$ cat src/rtl/interrupt_controller.sv
// Interrupt controller: edge-latched IRQ/NMI pending, masking, priority select and INT/INA/Eoi handshake.
// Optional PRIORITY_ROTATE_EN: round-robin priority among maskable IRQs (fixed priority when undefined).
module interrupt_controller #(
   parameter int          NUM_IRQ       = 8,
   parameter int          ID_W          = 3,
   parameter logic [31:0] VECTOR_BASE   = 32'h8000_0180,
   parameter logic [31:0] VECTOR_STRIDE = 32'h0000_0010,
   parameter logic [31:0] NMI_VECTOR    = 32'h8000_0100
) (
   input  logic               Clk,
   input  logic               Rst_n,
   input  logic [NUM_IRQ-1:0] IrqIn,
   input  logic               NmiIn,
   input  logic               MaskWr,
   input  logic [NUM_IRQ-1:0] MaskData,
   input  logic               INTD,
   input  logic               INA,
   input  logic               Eoi,
   output logic               INT,
   output logic               NMI,
   output logic [31:0]        IntVector,
   output logic [ID_W-1:0]    IntId,
   output logic [NUM_IRQ-1:0] Pending,
   output logic               InService
);

   typedef enum logic [2:0] {
      ST_IDLE = 3'd0,
      ST_REQ  = 3'd1,
      ST_SVC  = 3'd2,
      ST_NREQ = 3'd3,
      ST_NSVC = 3'd4
   } state_e;

   state_e             state_q, state_d;
   logic [NUM_IRQ-1:0] prev_q, pend_q, pend_d, mask_q, mask_d;
   logic [NUM_IRQ-1:0] ack_clr_s, req_vec_s;
   logic               nmi_prev_q, nmi_pend_q, nmi_pend_d, nmi_clr_s;
   logic               pre_q, pre_d;
   logic [ID_W-1:0]    id_q, id_d, sel_id_s, ptr_s, idx_s;
   logic               sel_found_s;
   logic               int_q, int_d, nmi_q, nmi_d, insvc_q, insvc_d;
   logic [31:0]        vec_q, vec_d;

   function automatic logic bit_at(input logic [NUM_IRQ-1:0] v, input logic [ID_W-1:0] i);
      logic [NUM_IRQ-1:0] t;
      t = v >> i;
      return t[0];
   endfunction

`ifdef PRIORITY_ROTATE_EN
   logic [ID_W-1:0] ptr_q, ptr_d;

   // Round-robin pointer: search restarts just after the last acknowledged id
   always_comb begin
      ptr_d = ptr_q;
      if (state_q == ST_REQ && INA) begin
         ptr_d = (id_q == ID_W'(NUM_IRQ - 1)) ? '0 : id_q + ID_W'(1);
      end else begin
         ptr_d = ptr_q;
      end
   end

   // Pointer register
   always_ff @(posedge Clk or negedge Rst_n) begin
      if (!Rst_n) ptr_q <= '0;
      else        ptr_q <= ptr_d;
   end

   assign ptr_s = ptr_q;
`else
   assign ptr_s = '0;
`endif

   assign req_vec_s = pend_q & ~mask_q;

   // First unmasked pending line, scanning upward from the priority pointer
   always_comb begin
      sel_found_s = 1'b0;
      sel_id_s    = '0;
      idx_s       = '0;
      for (int k = 0; k < NUM_IRQ; k++) begin
         idx_s = ID_W'((int'(ptr_s) + k) % NUM_IRQ);
         if (!sel_found_s && bit_at(req_vec_s, idx_s)) begin
            sel_found_s = 1'b1;
            sel_id_s    = idx_s;
         end else begin
            sel_found_s = sel_found_s;
         end
      end
   end

   // Handshake FSM: next state, ack clears and registered output values
   always_comb begin
      state_d   = state_q;
      id_d      = id_q;
      pre_d     = pre_q;
      ack_clr_s = '0;
      nmi_clr_s = 1'b0;
      case (state_q)
         ST_IDLE: begin
            if (nmi_pend_q) begin
               state_d = ST_NREQ;
            end else if (sel_found_s && !INTD) begin
               state_d = ST_REQ;
               id_d    = sel_id_s;
            end else begin
               state_d = ST_IDLE;
            end
         end
         ST_REQ: begin
            if (INA) begin
               state_d   = ST_SVC;
               ack_clr_s = {{(NUM_IRQ-1){1'b0}}, 1'b1} << id_q;
            end else if (nmi_pend_q) begin
               state_d = ST_NREQ;
            end else if (INTD || bit_at(mask_q, id_q)) begin
               state_d = ST_IDLE;
            end else begin
               state_d = ST_REQ;
            end
         end
         ST_SVC: begin
            if (Eoi) begin
               state_d = ST_IDLE;
            end else if (nmi_pend_q) begin
               state_d = ST_NREQ;
               pre_d   = 1'b1;
            end else begin
               state_d = ST_SVC;
            end
         end
         ST_NREQ: begin
            if (INA) begin
               state_d   = ST_NSVC;
               nmi_clr_s = 1'b1;
            end else begin
               state_d = ST_NREQ;
            end
         end
         ST_NSVC: begin
            if (Eoi) begin
               state_d = pre_q ? ST_SVC : ST_IDLE;
               pre_d   = 1'b0;
            end else begin
               state_d = ST_NSVC;
            end
         end
         default: begin
            state_d = ST_IDLE;
            pre_d   = 1'b0;
         end
      endcase
   end

   // Pending/mask update (a new edge wins over the acknowledge clear) and output decode
   always_comb begin
      pend_d     = (pend_q & ~ack_clr_s) | (IrqIn & ~prev_q);
      nmi_pend_d = (nmi_pend_q & ~nmi_clr_s) | (NmiIn & ~nmi_prev_q);
      mask_d     = MaskWr ? MaskData : mask_q;
      int_d      = (state_d == ST_REQ);
      nmi_d      = (state_d == ST_NREQ);
      insvc_d    = (state_d == ST_SVC) || (state_d == ST_NSVC);
      case (state_d)
         ST_REQ, ST_SVC:   vec_d = VECTOR_BASE + 32'(id_d) * VECTOR_STRIDE;
         ST_NREQ, ST_NSVC: vec_d = NMI_VECTOR;
         default:          vec_d = 32'h0000_0000;
      endcase
   end

   // State and output registers
   always_ff @(posedge Clk or negedge Rst_n) begin
      if (!Rst_n) begin
         state_q    <= ST_IDLE;
         prev_q     <= '0;
         pend_q     <= '0;
         mask_q     <= '1;
         nmi_prev_q <= 1'b0;
         nmi_pend_q <= 1'b0;
         pre_q      <= 1'b0;
         id_q       <= '0;
         int_q      <= 1'b0;
         nmi_q      <= 1'b0;
         insvc_q    <= 1'b0;
         vec_q      <= 32'h0000_0000;
      end else begin
         state_q    <= state_d;
         prev_q     <= IrqIn;
         pend_q     <= pend_d;
         mask_q     <= mask_d;
         nmi_prev_q <= NmiIn;
         nmi_pend_q <= nmi_pend_d;
         pre_q      <= pre_d;
         id_q       <= id_d;
         int_q      <= int_d;
         nmi_q      <= nmi_d;
         insvc_q    <= insvc_d;
         vec_q      <= vec_d;
      end
   end

   assign INT       = int_q;
   assign NMI       = nmi_q;
   assign IntVector = vec_q;
   assign IntId     = id_q;
   assign Pending   = pend_q;
   assign InService = insvc_q;

endmodule
$ cat config.mk
export PLATFORM = ihp-sg13g2
export DESIGN_NAME = interrupt_controller
export DESIGN_NICKNAME = d
export VERILOG_FILES = /design/src/rtl/interrupt_controller.sv
export SDC_FILE = /design/constraint.sdc
export NUM_CORES = 1
export LEC_CHECK = 0
export ABC_CLOCK_PERIOD_IN_PS = 2450
export BUFFER_PORTS_ARGS = -buffer_cell sg13g2_buf_4
export CAP_MARGIN = 0
export CORE_UTILIZATION = 56
export CTS_BUF_LIST = sg13g2_buf_8
export DETAILED_ROUTE_END_ITERATION = 8
export GPL_TIMING_DRIVEN = 0
export PLACE_DENSITY = 0.91
export SYNTH_ARGS = -nofsm -noshare
export SYNTH_HDL_FRONTEND = slang
export SYNTH_SLANG_ARGS = --single-unit
$ cat constraint.sdc
create_clock -name Clk -period 2.45 [get_ports Clk]
set_clock_uncertainty 0.2 [all_clocks]
set_input_delay 0.3675 -clock Clk [delete_from_list [all_inputs] [get_ports Clk]]
set_output_delay 0.3675 -clock Clk [all_outputs]
set_load 0.03 [all_outputs]
==> results list, run 1 <==
- Outcome: completed
* Residual DRC count: 0
- The worst hold path terminates at Pending[6]$_DFF_PN0_.
- Number of max-fanout violations in the final report: 0
- Wirelength, routed: 6.31 mm
- Leaving out fill and tap cells, the most frequent cells in the layout are 42 x sg13g2_buf_4, 41 x sg13g2_dfrbpq_1, 35 x sg13g2_buf_1.
- Entering global routing, the biggest net connects 9 pins.
* Antenna diode instance count: 0
- Core Footprint: 5840 um2
- For this design the static power due to leakage is 122 nW.
- Placement-stage cell area: 4210 um2
- Largest family of logic cells by synthesized area: simple AND/OR/NAND/NOR gates
- Achievable clock frequency: 0.624 GHz
- Master of the slowest instance on the critical path: sg13g2_a221oi_1
- IO buf count: 42
- The startpoint identified for the worst hold timing path is prev_q[6]$_DFF_PN0_.
* CTS resizes: 0
- For the worst flop-to-flop path, the logic depth is 6.
- From synthesis to final layout, the design area changed by 32.4%.
* Buffer count from post-CTS setup fixing: 0
* Post-synthesis area per instance: 17.6 um2
- After clock tree synthesis, the clock-pin slew on the worst setup and hold paths is 0.03 ns.
* CTS tree: built
- Die extent in y: 113 um
- Global-route wire length before repair: 9.88 mm
- Fraction of layout instances using a drive strength above 1: 0.206
- Measured against the total synthesized area, the mux share comes to 0.0323.
- Kind of cell with the highest combined delay on the critical path: simple AND/OR/NAND/NOR gates
* Number of global-route vias before repair: 1524
- Together, buffers and inverters on the worst path number 0.
* Global router's overall resource usage: 0.0728
* Clock latency on the worst-skew pair: 0.17 ns
- Hold/Removal Path Class: reg -> reg
- In the finished design, the share of the clock period the worst path needs comes to 0.654.
* Parity-gate share of the synthesized area counting xor and xnor cells: 0.00861
* Setup repair after global routing missed its margin: no
- The die covers 12700 um2.
* PD cells: 485 nW/um2
- Buffers inserted during clock tree synthesis total 9.
* Sequential share of the synthesized area: 0.596
* Effective utilization at floorplan: 0.577
- After legalization and detailed placement, the total HPWL measured 5.20 mm.
- STA classifies the critical path startpoint as a flip-flop.
- The startpoint identified for the worst register-to-register timing path is Pending[7]$_DFF_PN0_.
- Num tapcells: 0
* Worst-Margin Slew: 0.372 ns
* Most used cell, CP: sg13g2_and2_1
- For this run, the number of Yosys warnings is 1.
- On the worst path, the slowest cell contributes a delay of 0.25 ns.
- The routed design could run at a clock period as short as 1.60 ns.
- IR analysis of the VDD net gives a maximum drop of 5.78 mV.
- Once detail routing completed, the nets flagged for antenna violations numbered 0.
* Kind of end point of the critical path: flip-flop
- Non-Filler Instances: 282
- Flop-to-flop setup slack: 0.85 ns
* Total congestion overflow: 0
- The detailed router placed 1503 vias in this run.
* Max clock buf depth: 2
- Dividing the detail-routed wire length by the instance count gives 22.4 um.
- Overall power consumption after layout is estimated at 0.00217 W.
- Post-Route Hold Slack: 0.0563 ns
* Clock root buffer: sg13g2_buf_8
- Final GP Congestion: 0.521
- Yosys cell types: 26
- The critical path goes through a22oi_1 > nand4_1 > and2_1 > a221oi_1 > xnor2_1 > and2_1.
- The filler cells instantiated in the layout total 242.
- Including well taps, the total number of placed cells is 266.
- Per-cell via count in the routed design: 5.33
* FP Rows: 20
- Horiz. Die Dim: 113 um
* End of the worst register-to-register path: IntVector[5]$_DFF_PN0_
- The clock tree synthesis step divided the H-tree into 3 levels.
- Final hold violations: 0
- Summed instance area of the synthesized netlist: 3370 um2
* Summed negative setup slack over all endpoints: 0 ns
- After synthesis the netlist holds a flip-flop and latch count of 41.
* Violation count after the first detailed-routing iteration: 95
- Critical Path AT: 1.45 ns
* Number of clock sinks: 41
* Worst relative slew slack: 0.851
* # setup viols final: 0
- Pin placement for this block handled 69 I/O pins.
* Number of maximum-capacitance violations: 0
- The first TritonRoute pass finished after 4 iterations.
- The number of max-slew violations in the final report is 0.
- At the worst endpoint, the required time is 2.30 ns.
- Instance count of the mapped netlist: 192
- Share of the synthesized area in compound gates (AO/OA/AOI/OAI): 0.130
- For this run, the post-layout net count is 300.
- Buffers inserted to repair hold after CTS numbered 0.
* Number of antenna violations at the first check in global routing: 0
- Post-layout instance area: 4460 um2
* Simple logic cell fraction of the synthesized area: 0.140
* Number of stages on the worst hold path: 1
- Leading cell type in the layout, fill and taps excluded: sg13g2_buf_4
* Largest fanout on the critical path: 5
- The worst setup path is of the reg -> reg kind.
==> routing by layer <==
metal   track usage  routed length [um]  up-vias
Metal1            -                   -      797
Metal3        0.110                2720       52
Metal2        0.188                3310      654
Metal4      0.00306                 286        0
Metal5            0                   0        -
==> worst max path at each step <==
stage                         start                      to  cells after the start
6_report       Pending[7]$_DFF_PN0_  IntVector[5]$_DFF_PN0_                      6
5_1_grt        Pending[4]$_DFF_PN0_  IntVector[4]$_DFF_PN0_                      6
4_1_cts        Pending[7]$_DFF_PN0_  IntVector[5]$_DFF_PN0_                      6
3_5_place_dp                    Eoi  IntVector[5]$_DFF_PN0_                      6
3_3_place_gp                    Eoi  IntVector[4]$_DFF_PN0_                      6
2_1_floorplan    IntId[2]$_DFF_PN0_  IntVector[4]$_DFF_PN0_                      7
==> cells by family after synthesis <==
family,after synthesis
and+or+nand+nor,54
AOI/OAI and AO/OA,44
buffers and inverters,44
DFF,41
muxes,6
xor gates and xnor gates,2
other,1
==> Yosys cell counts (all sizes together) <==
master	instances	area share
a21oi	10	0.027
nor2	20	0.047
dfrbpq	41	0.60
or2	2	0.0054
tielo	1	0.0022
a21o	2	0.0075
buf	29	0.067
xnor2	1	0.0043
o21ai	21	0.057
and2	8	0.022
a22oi	8	0.026
nand3b	2	0.0075
nand3	2	0.0054
nand4	2	0.0065
nor3	2	0.0075
a221oi	3	0.013
mux2	6	0.032
inv	15	0.024
nand2b	4	0.011
nor2b	2	0.0065
nand2	10	0.022
xor2	1	0.0043
==> cell type report <==
| class | instances | area, um2 | area share |
|---|---|---|---|
| plain buffers | 29 | 227 | 0.0508 |
| tie cells | 26 | 189 | 0.0423 |
| multi-input cells | 106 | 1050 | 0.235 |
| clock inverters | 7 | 38.1 | 0.00854 |
| clock buffers | 9 | 212 | 0.0476 |
| flip-flops and latches | 41 | 2010 | 0.450 |
| repair buffers | 49 | 660 | 0.148 |
| inverters | 15 | 81.6 | 0.0183 |
==> state kept, by name (all words and copies together), names as in the netlist <==
name        flops
INT             1
IntId           3
nmi_prev_q      1
state_q         3
pre_q           1
prev_q          8
InService       1
IntVector       5
Pending         8
mask_q          8
NMI             1
nmi_pend_q      1
==> stage by stage <==
step,utilization,setup WS (ns)
3_3_place_gp,0.712,0.822
6_report,0.764,0.847
5_1_grt,0.764,0.741
4_1_cts,0.764,0.836
2_1_floorplan,-,0.955
3_5_place_dp,0.721,0.780
==> power breakdown <==
group | switching [W] | internal [W] | total, W
combinational | 0.000302 | 0.000252 | 0.000555
clock | 0.000169 | 0.000278 | 0.000447
sequential | 0.0000840 | 0.00108 | 0.00116
total | 0.000555 | 0.00161 | 0.00217
No activity file was read; power rests on OpenSTA's default activity.
==> run 2, diff against run 1 <==
==> config.mk (replaced) <==
export PLATFORM = ihp-sg13g2
export DESIGN_NAME = interrupt_controller
export DESIGN_NICKNAME = d
export VERILOG_FILES = /design/src/rtl/interrupt_controller.sv
export SDC_FILE = /design/constraint.sdc
export NUM_CORES = 1
export LEC_CHECK = 0
export ABC_CLOCK_PERIOD_IN_PS = 1400
export BUFFER_PORTS_ARGS = -buffer_cell sg13g2_buf_4
export CAP_MARGIN = 0
export CORE_UTILIZATION = 47
export CTS_BUF_LIST = sg13g2_buf_8
export DETAILED_ROUTE_END_ITERATION = 8
export GPL_TIMING_DRIVEN = 0
export PLACE_DENSITY = 0.81
export SYNTH_ARGS = -nofsm -noshare
export SYNTH_HDL_FRONTEND = slang
export SYNTH_SLANG_ARGS = --single-unit
==> constraint.sdc (replaced) <==
create_clock -name Clk -period 1.4 [get_ports Clk]
set_clock_uncertainty 0.2 [all_clocks]
set_input_delay 0.21 -clock Clk [delete_from_list [all_inputs] [get_ports Clk]]
set_output_delay 0.21 -clock Clk [all_outputs]
set_load 0.03 [all_outputs]
==> run 2 against run 1 <==
The flow now finishes with violations (negative setup slack). Global-route usage decreased by 0.37 points. Power increased by 81%. Clock power increased by 76%. Fmax increased by 14%. Wire length increased by 9.2%. Sequential share of layout area decreased by 3.3 points. Critical path type unchanged. Largest power group unchanged. Highest routed layer unchanged.
==> results list, run 2 (synthesis gave the netlist of run 1 again) <==
- For this block, the routed nets add up to 6.89 mm of wire.
* Comb pwr share: 0.277
- 0 antenna diodes ended up in the layout.
- From bottom edge to top edge, the die measures 120 um.
* Most frequent cells in the layout: 53 x sg13g2_buf_1, 42 x sg13g2_buf_4, 27 x sg13g2_dfrbpq_1
- Kind of cell with the highest combined delay on the critical path: simple AND/OR/NAND/NOR gates
- TritonCTS built the clock tree.
- Along the worst path, the maximum fanout reaches 4.
- Clock root buffer: sg13g2_buf_8
* Inserted Clock Buffers: 9
- Antenna-violating nets left: 0
- The final route contains 1614 vias.
* Core Footprint: 6990 um2
- In the finished design, the share of the clock period the worst path needs comes to 1.00.
* Detailed placement HPWL: 5.11 mm
- Violations in the final reports: negative setup slack
* Worst vdd ir: 13.8 mV
- For the pin with the worst max-slew slack, the measured transition is 0.227 ns.
- Layout Area Growth over Synthesis: 44.7%
- After detailed routing, the number of vias per cell comes to 5.11.
- Number of clock sinks: 41
- The flow ran to the end, but the final reports show violations.
- At the worst endpoint, the arrival time is 1.25 ns.
* Internal power: 0.00291 W
* Max clock buf depth: 2
* Post-Route Hold Slack: 0.0325 ns
- In this run, placement finished with an instance count of 267.
- Setup repair after global routing missed its margin: yes
- The floorplan step defined a die boundary enclosing 14300 um2.
- Together, buffers and inverters on the worst path number 0.
* IO buf count: 42
- Global router's overall resource usage: 0.0691
* Top-Level Pins: 69
- Number of global-route vias before repair: 1703
- Clock latency on the worst-skew pair: 0.17 ns
- Clock-pin transition on the worst setup and hold timing paths: 0.03 ns
* Fraction of layout instances using a drive strength above 1: 0.228
* PD cells: 806 nW/um2
- In this run the tightest slew margin relative to its limit is 0.909.
- FP Rows: 22
- In this run, the number of DRC markers left after iteration 0 of detailed routing was 66.
- The largest single stage delay on the critical path is 0.20 ns.
- Prior to clock tree synthesis, the placed netlist has a worst setup slack of -0.148 ns.
- The number of max-slew violations in the final report is 0.
* Most used cell, CP: sg13g2_and2_1
- Achievable clock frequency: 0.714 GHz
- Total power for the finished layout comes to 0.00393 W.
- Number of optimization iterations in the first detailed-route pass: 4
* Non-Filler Instances: 316
- Largest net degree at the start of global routing: 9
- After detailed routing, the average wire length per cell comes to 21.8 um.
- Filler Cell Count: 303
* Cell-by-cell listing of the critical path: a22oi_1 > nand4_1 > and2_1 > a221oi_1 > xnor2_1 > and2_1
- For this run, the post-layout net count is 334.
- Effective utilization at floorplan: 0.483
- Number of antenna violations at the first check in global routing: 0
* Clock period minus final worst setup slack: 1.40 ns
- Final hold violations: 0
* Crit Path Category: reg -> reg
- Summed negative setup slack over all endpoints: -0.000176 ns
- Routability-driven placement finished with a final weighted congestion of 0.523.
* Fin worst setup slack: -0.000176 ns
- The analysis attributes to cell leakage a power of 176 nW.
- Fraction of power spent switching nets: 0.261
- Measured along the x axis, the die boundary spans 120 um.
- Global-route wire length before repair: 10.8 mm
- Residual DRC count: 0
* Fraction of power consumed by sequential logic: 0.523
- Power spent charging and discharging nets: 0.00102 W
- Master of the slowest instance on the critical path: sg13g2_dfrbpq_2
- CTS built an H-tree with a depth of 3.
- Num tapcells: 0
- Max-cap violations in this run came to 0.
* Kind of end point of the critical path: flip-flop
- Clock share of power: 0.200
* Hold/Removal Path Class: in -> reg
- Total congestion overflow: 0
- The max-fanout violation count was 0.
- Setup violations remaining at the end of the flow were counted as 1.
* Worst setup SP type: flip-flop
- For the worst setup path, the data required time is 1.25 ns.
* Leading cell type in the layout, fill and taps excluded: sg13g2_buf_1
-- run 2: final timing paths --
check                      cells after the start                  start                      to  slack, ns
max                                            6  mask_q[0]$_DFFE_PN1P_  IntVector[6]$_DFF_PN0_    -0.0002
min                                            3                 MaskWr   mask_q[4]$_DFFE_PN1P_       0.03
max reg2reg                                    6  mask_q[0]$_DFFE_PN1P_  IntVector[6]$_DFF_PN0_    -0.0002
min reg2reg                                    1    prev_q[1]$_DFF_PN0_    Pending[1]$_DFF_PN0_       0.06
max in group asynchronous                      4                  Rst_n    Pending[7]$_DFF_PN0_       0.27
min in group asynchronous                      2                  Rst_n   mask_q[7]$_DFFE_PN1P_       0.17
-- run 2: worst register-to-register path, delay by kind of cell (launching register included) --
family	cells	stage delay [ns]
and+or+nand+nor	3	0.42
DFF	1	0.20
xor gates and xnor gates	1	0.18
AOI/OAI and AO/OA	2	0.29
-- run 2: repair_timing --
item / in CTS / in global routing
endpoints found under the setup margin: 4 / 6
resized for setup: 0 / 13
hold endpoints to repair: 17 / 0
hold buffers: 17 / 0
setup buffers: 3 / 14
gates cloned: 0 / 0
pin swaps: 2 / 12
-- run 2: per-layer routing --
layer	global-route usage	wire length, um
Metal2	0.179	3760
Metal3	0.105	2910
Metal4	0.00134	220
Metal5	0	0
-- run 2: power groups by stage --
stage | sequential [W] | clock, W | combinational (W)
4_1_cts | 0.00204 | 0.000798 | 0.00104
6_report | 0.00206 | 0.000788 | 0.00109
3_5_place_dp | 0.00205 | 0 | 0.000981
3_3_place_gp | 0.00204 | 0 | 0.000951
5_1_grt | 0.00208 | 0.000846 | 0.00120
2_1_floorplan | 0.00215 | 0 | 0.000510
-- run 2: final cells by class --
type / count / area, um2 / share of cell area
Buffer: 28 / 203 / 0.0417
Clock buffer: 9 / 212 / 0.0435
Clock inverter: 7 / 38.1 / 0.00781
Inverter: 15 / 81.6 / 0.0167
Multi-Input combinational cell: 106 / 1050 / 0.216
Sequential cell: 41 / 2030 / 0.417
Tie cell: 26 / 189 / 0.0387
Timing Repair Buffer: 84 / 1070 / 0.219
-- run 2: through the flow --
step | cell area (um2) | utilization
floorplan | 3560 | -
global placement | 4170 | 0.596
detailed placement | 4220 | 0.605
CTS | 4770 | 0.683
global route | 4880 | 0.698
finish | 4880 | 0.698
==> run 3, diff against run 2 <==
--- a/config.mk
+++ b/config.mk
@@ -5,7 +5,7 @@
 export SDC_FILE = /design/constraint.sdc
 export NUM_CORES = 1
 export LEC_CHECK = 0
-export ABC_CLOCK_PERIOD_IN_PS = 1400
+export ABC_CLOCK_PERIOD_IN_PS = 1170
 export BUFFER_PORTS_ARGS = -buffer_cell sg13g2_buf_4
 export CAP_MARGIN = 0
 export CORE_UTILIZATION = 47
==> constraint.sdc (replaced) <==
create_clock -name Clk -period 1.17 [get_ports Clk]
set_clock_uncertainty 0.2 [all_clocks]
set_input_delay 0.1755 -clock Clk [delete_from_list [all_inputs] [get_ports Clk]]
set_output_delay 0.1755 -clock Clk [all_outputs]
set_load 0.005 [all_outputs]
==> run 3 against run 2 <==
The run still ends with negative setup slack unresolved. Register-to-register slack got worse by 0.25 ns. Worst setup slack got worse by 0.25 ns. Core utilization increased by 2.5 points. Combinational power increased by 11%. Global-route usage increased by 0.64 points. Non-clock buffer count increased by 12. Sequential share of layout area decreased by 1.4 points. Sequential cell count unchanged. First-iteration DRC count increased by 45%. Wire length increased by 5.9%. Sequential power increased by 20%. Cell area increased by 3.6%.
==> results list, run 3 (synthesis gave the netlist of run 1 again) <==
- Counting cells, the worst reg-to-reg path comes to 6.
- Number of clock sinks: 41
- Critical Path AT: 1.27 ns
* Wirelength, routed: 7.30 mm
* Worst-Margin Slew: 0.223 ns
- Number of optimization iterations in the first detailed-route pass: 4
- Entering global routing, the biggest net connects 9 pins.
* Crit Path Category: reg -> reg
* FP Rows: 22
* Placement-stage worst setup slack: -0.400 ns
* Overall power of the completed layout: 0.00463 W
- Post-detailed-route wirelength per cell: 22.3 um
- Effective utilization at floorplan: 0.483
- At the end of routability-driven placement, the weighted congestion stood at 0.530.
- Number of global-route vias before repair: 1710
* Kind of end point of the critical path: flip-flop
- Fraction of layout instances using a drive strength above 1: 0.268
- In this run the power density over the cells is 917 nW/um2.
- Num tapcells: 0
- Setup slack on the critical path of the routed design comes to -0.246 ns.
- Worst vdd ir: 4.47 mV
- Core Footprint: 6990 um2
* Violation count after the first detailed-routing iteration: 96
- Clock-pin transition on the worst setup and hold timing paths: 0.03 ns
* Total congestion overflow: 0
- The max-fanout violation count is 0.
- From bottom edge to top edge, the die measures 120 um.
- Layout Area Growth over Synthesis: 49.9%
- Setup repair after global routing could not meet its margin everywhere.
- The final hold violation count is 0.
* Antenna-violating nets left: 0
- Source of the critical timing path: Pending[2]$_DFF_PN0_
* Filler Cell Count: 310
* Hold/Removal Path Class: in -> reg
* Worst relative slew slack: 0.911
- The number of max-slew violations in the final report came to 0.
- Residual DRC count: 0
* Startpoint of the most critical register-to-register path: Pending[2]$_DFF_PN0_
- The library cells used most frequently in the layout, excluding fill and tap cells, are 58 x sg13g2_buf_1, 42 x sg13g2_buf_4, 26 x sg13g2_dfrbpq_1, 26 x sg13g2_tielo.
* Largest fanout on the critical path: 4
- Clock tree synthesis selected as its root buffer the cell sg13g2_buf_8.
- The flow ran to the end, but the final reports show violations.
- Achievable clock frequency: 0.706 GHz
- Per-cell via count in the routed design: 5.00
* Detailed placement HPWL: 5.08 mm
- CTS tree: built
- The tool flagged a number of max-cap violations equal to 0.
* Tcrit/Tclk final: 1.21
- Die area: 14300 um2
* Clock latency on the worst-skew pair: 0.17 ns
- Top-Level Pins: 69
- Max clock buf depth: 2
- From left edge to right edge, the die measures 120 um.
- Worst setup SP type: flip-flop
* Inserted Clock Buffers: 9
- Counting I/O delays and the setup requirement, the final critical path takes 1.42 ns.
- Number of antenna violations at the first check in global routing: 0
* Total vias in the final route: 1639
* IO buf count: 42
* Leakage power total: 165 nW
- Data on the critical path is required at its endpoint by 1.03 ns.
- The repair_antennas step left the layout with diodes totalling 0.
* Hold Path Origin: MaskWr
- Global router's overall resource usage: 0.0755
- Setup violations remaining at the end of the flow were counted as 12.
* Violations in the final reports: negative setup slack
- In this run the number of H-tree levels came out at 3.
* Number of stages on the worst hold path: 3
- Global-route wire length before repair: 11.5 mm
- The library cell used most frequently in the layout, excluding fill and tap cells, is sg13g2_buf_1.
- Number of nets in the final layout: 346
run 3: repair_timing:
item	4_1_cts	5_1_grt
resized for setup	12	20
setup buffers	24	14
pin swaps	11	16
hold buffers	19	0
endpoints found under the setup margin	18	29
hold endpoints to repair	25	0
cloned	0	0
run 3: path summary, 6_finish.rpt:
kind	to	slack, ns
worst max-delay path	IntVector[4]$_DFF_PN0_	-0.25
worst min-delay path	mask_q[2]$_DFFE_PN1P_	0.02
worst max register to register	IntVector[4]$_DFF_PN0_	-0.25
worst min register to register	Pending[0]$_DFF_PN0_	0.06
max in group asynchronous	prev_q[6]$_DFF_PN0_	0.14
min in group asynchronous	IntVector[6]$_DFF_PN0_	0.14
run 3: report_power, final:
group | internal, W | switching, W
clock network | 0.000582 | 0.000373
logic | 0.000687 | 0.000522
registers | 0.00228 | 0.000185
run 3: worst max-delay path: stages (launching register included):
cell and delay, ns:
sg13g2_dfrbpq_2 0.20, sg13g2_a22oi_1 0.15, sg13g2_nand4_1 0.16, sg13g2_and2_1 0.12, sg13g2_a221oi_1 0.15, sg13g2_xnor2_1 0.19
sg13g2_and2_1 0.13
run 3: cell type report:
class                           count  area (um2)  area share
Tie cell                           26         189      0.0373
Buffer                             28         203      0.0402
Multi-Input combinational cell    106        1090       0.216
Timing Repair Buffer               96        1200       0.237
Inverter                           15        87.1      0.0172
Clock buffer                        9         212      0.0420
Clock inverter                      7        38.1     0.00754
Sequential cell                    41        2040       0.403
run 3: metrics by stage:
| stage | cell area [um2] | util | hold WS, ns | setup TNS [ns] | cells |
|---|---|---|---|---|---|
| floorplan | 3550 | - | 0.00773 | -0.827 | 217 |
| global placement | 4160 | 0.596 | 0.0465 | -1.99 | 259 |
| detailed placement | 4220 | 0.604 | 0.0517 | -4.08 | 267 |
| CTS | 4960 | 0.710 | 0.00340 | -1.68 | 325 |
| global route | 5050 | 0.724 | 0.0196 | -3.39 | 328 |
| finish | 5050 | 0.724 | 0.0188 | -1.90 | 328 |
run 3: per-layer routing:
layer	GRT usage	vias to the layer above	wire (um)
Metal5	0	-	0
Metal4	0.00401	0	281
Metal3	0.107	51	2950
Metal2	0.204	695	4070
Metal1	-	893	-
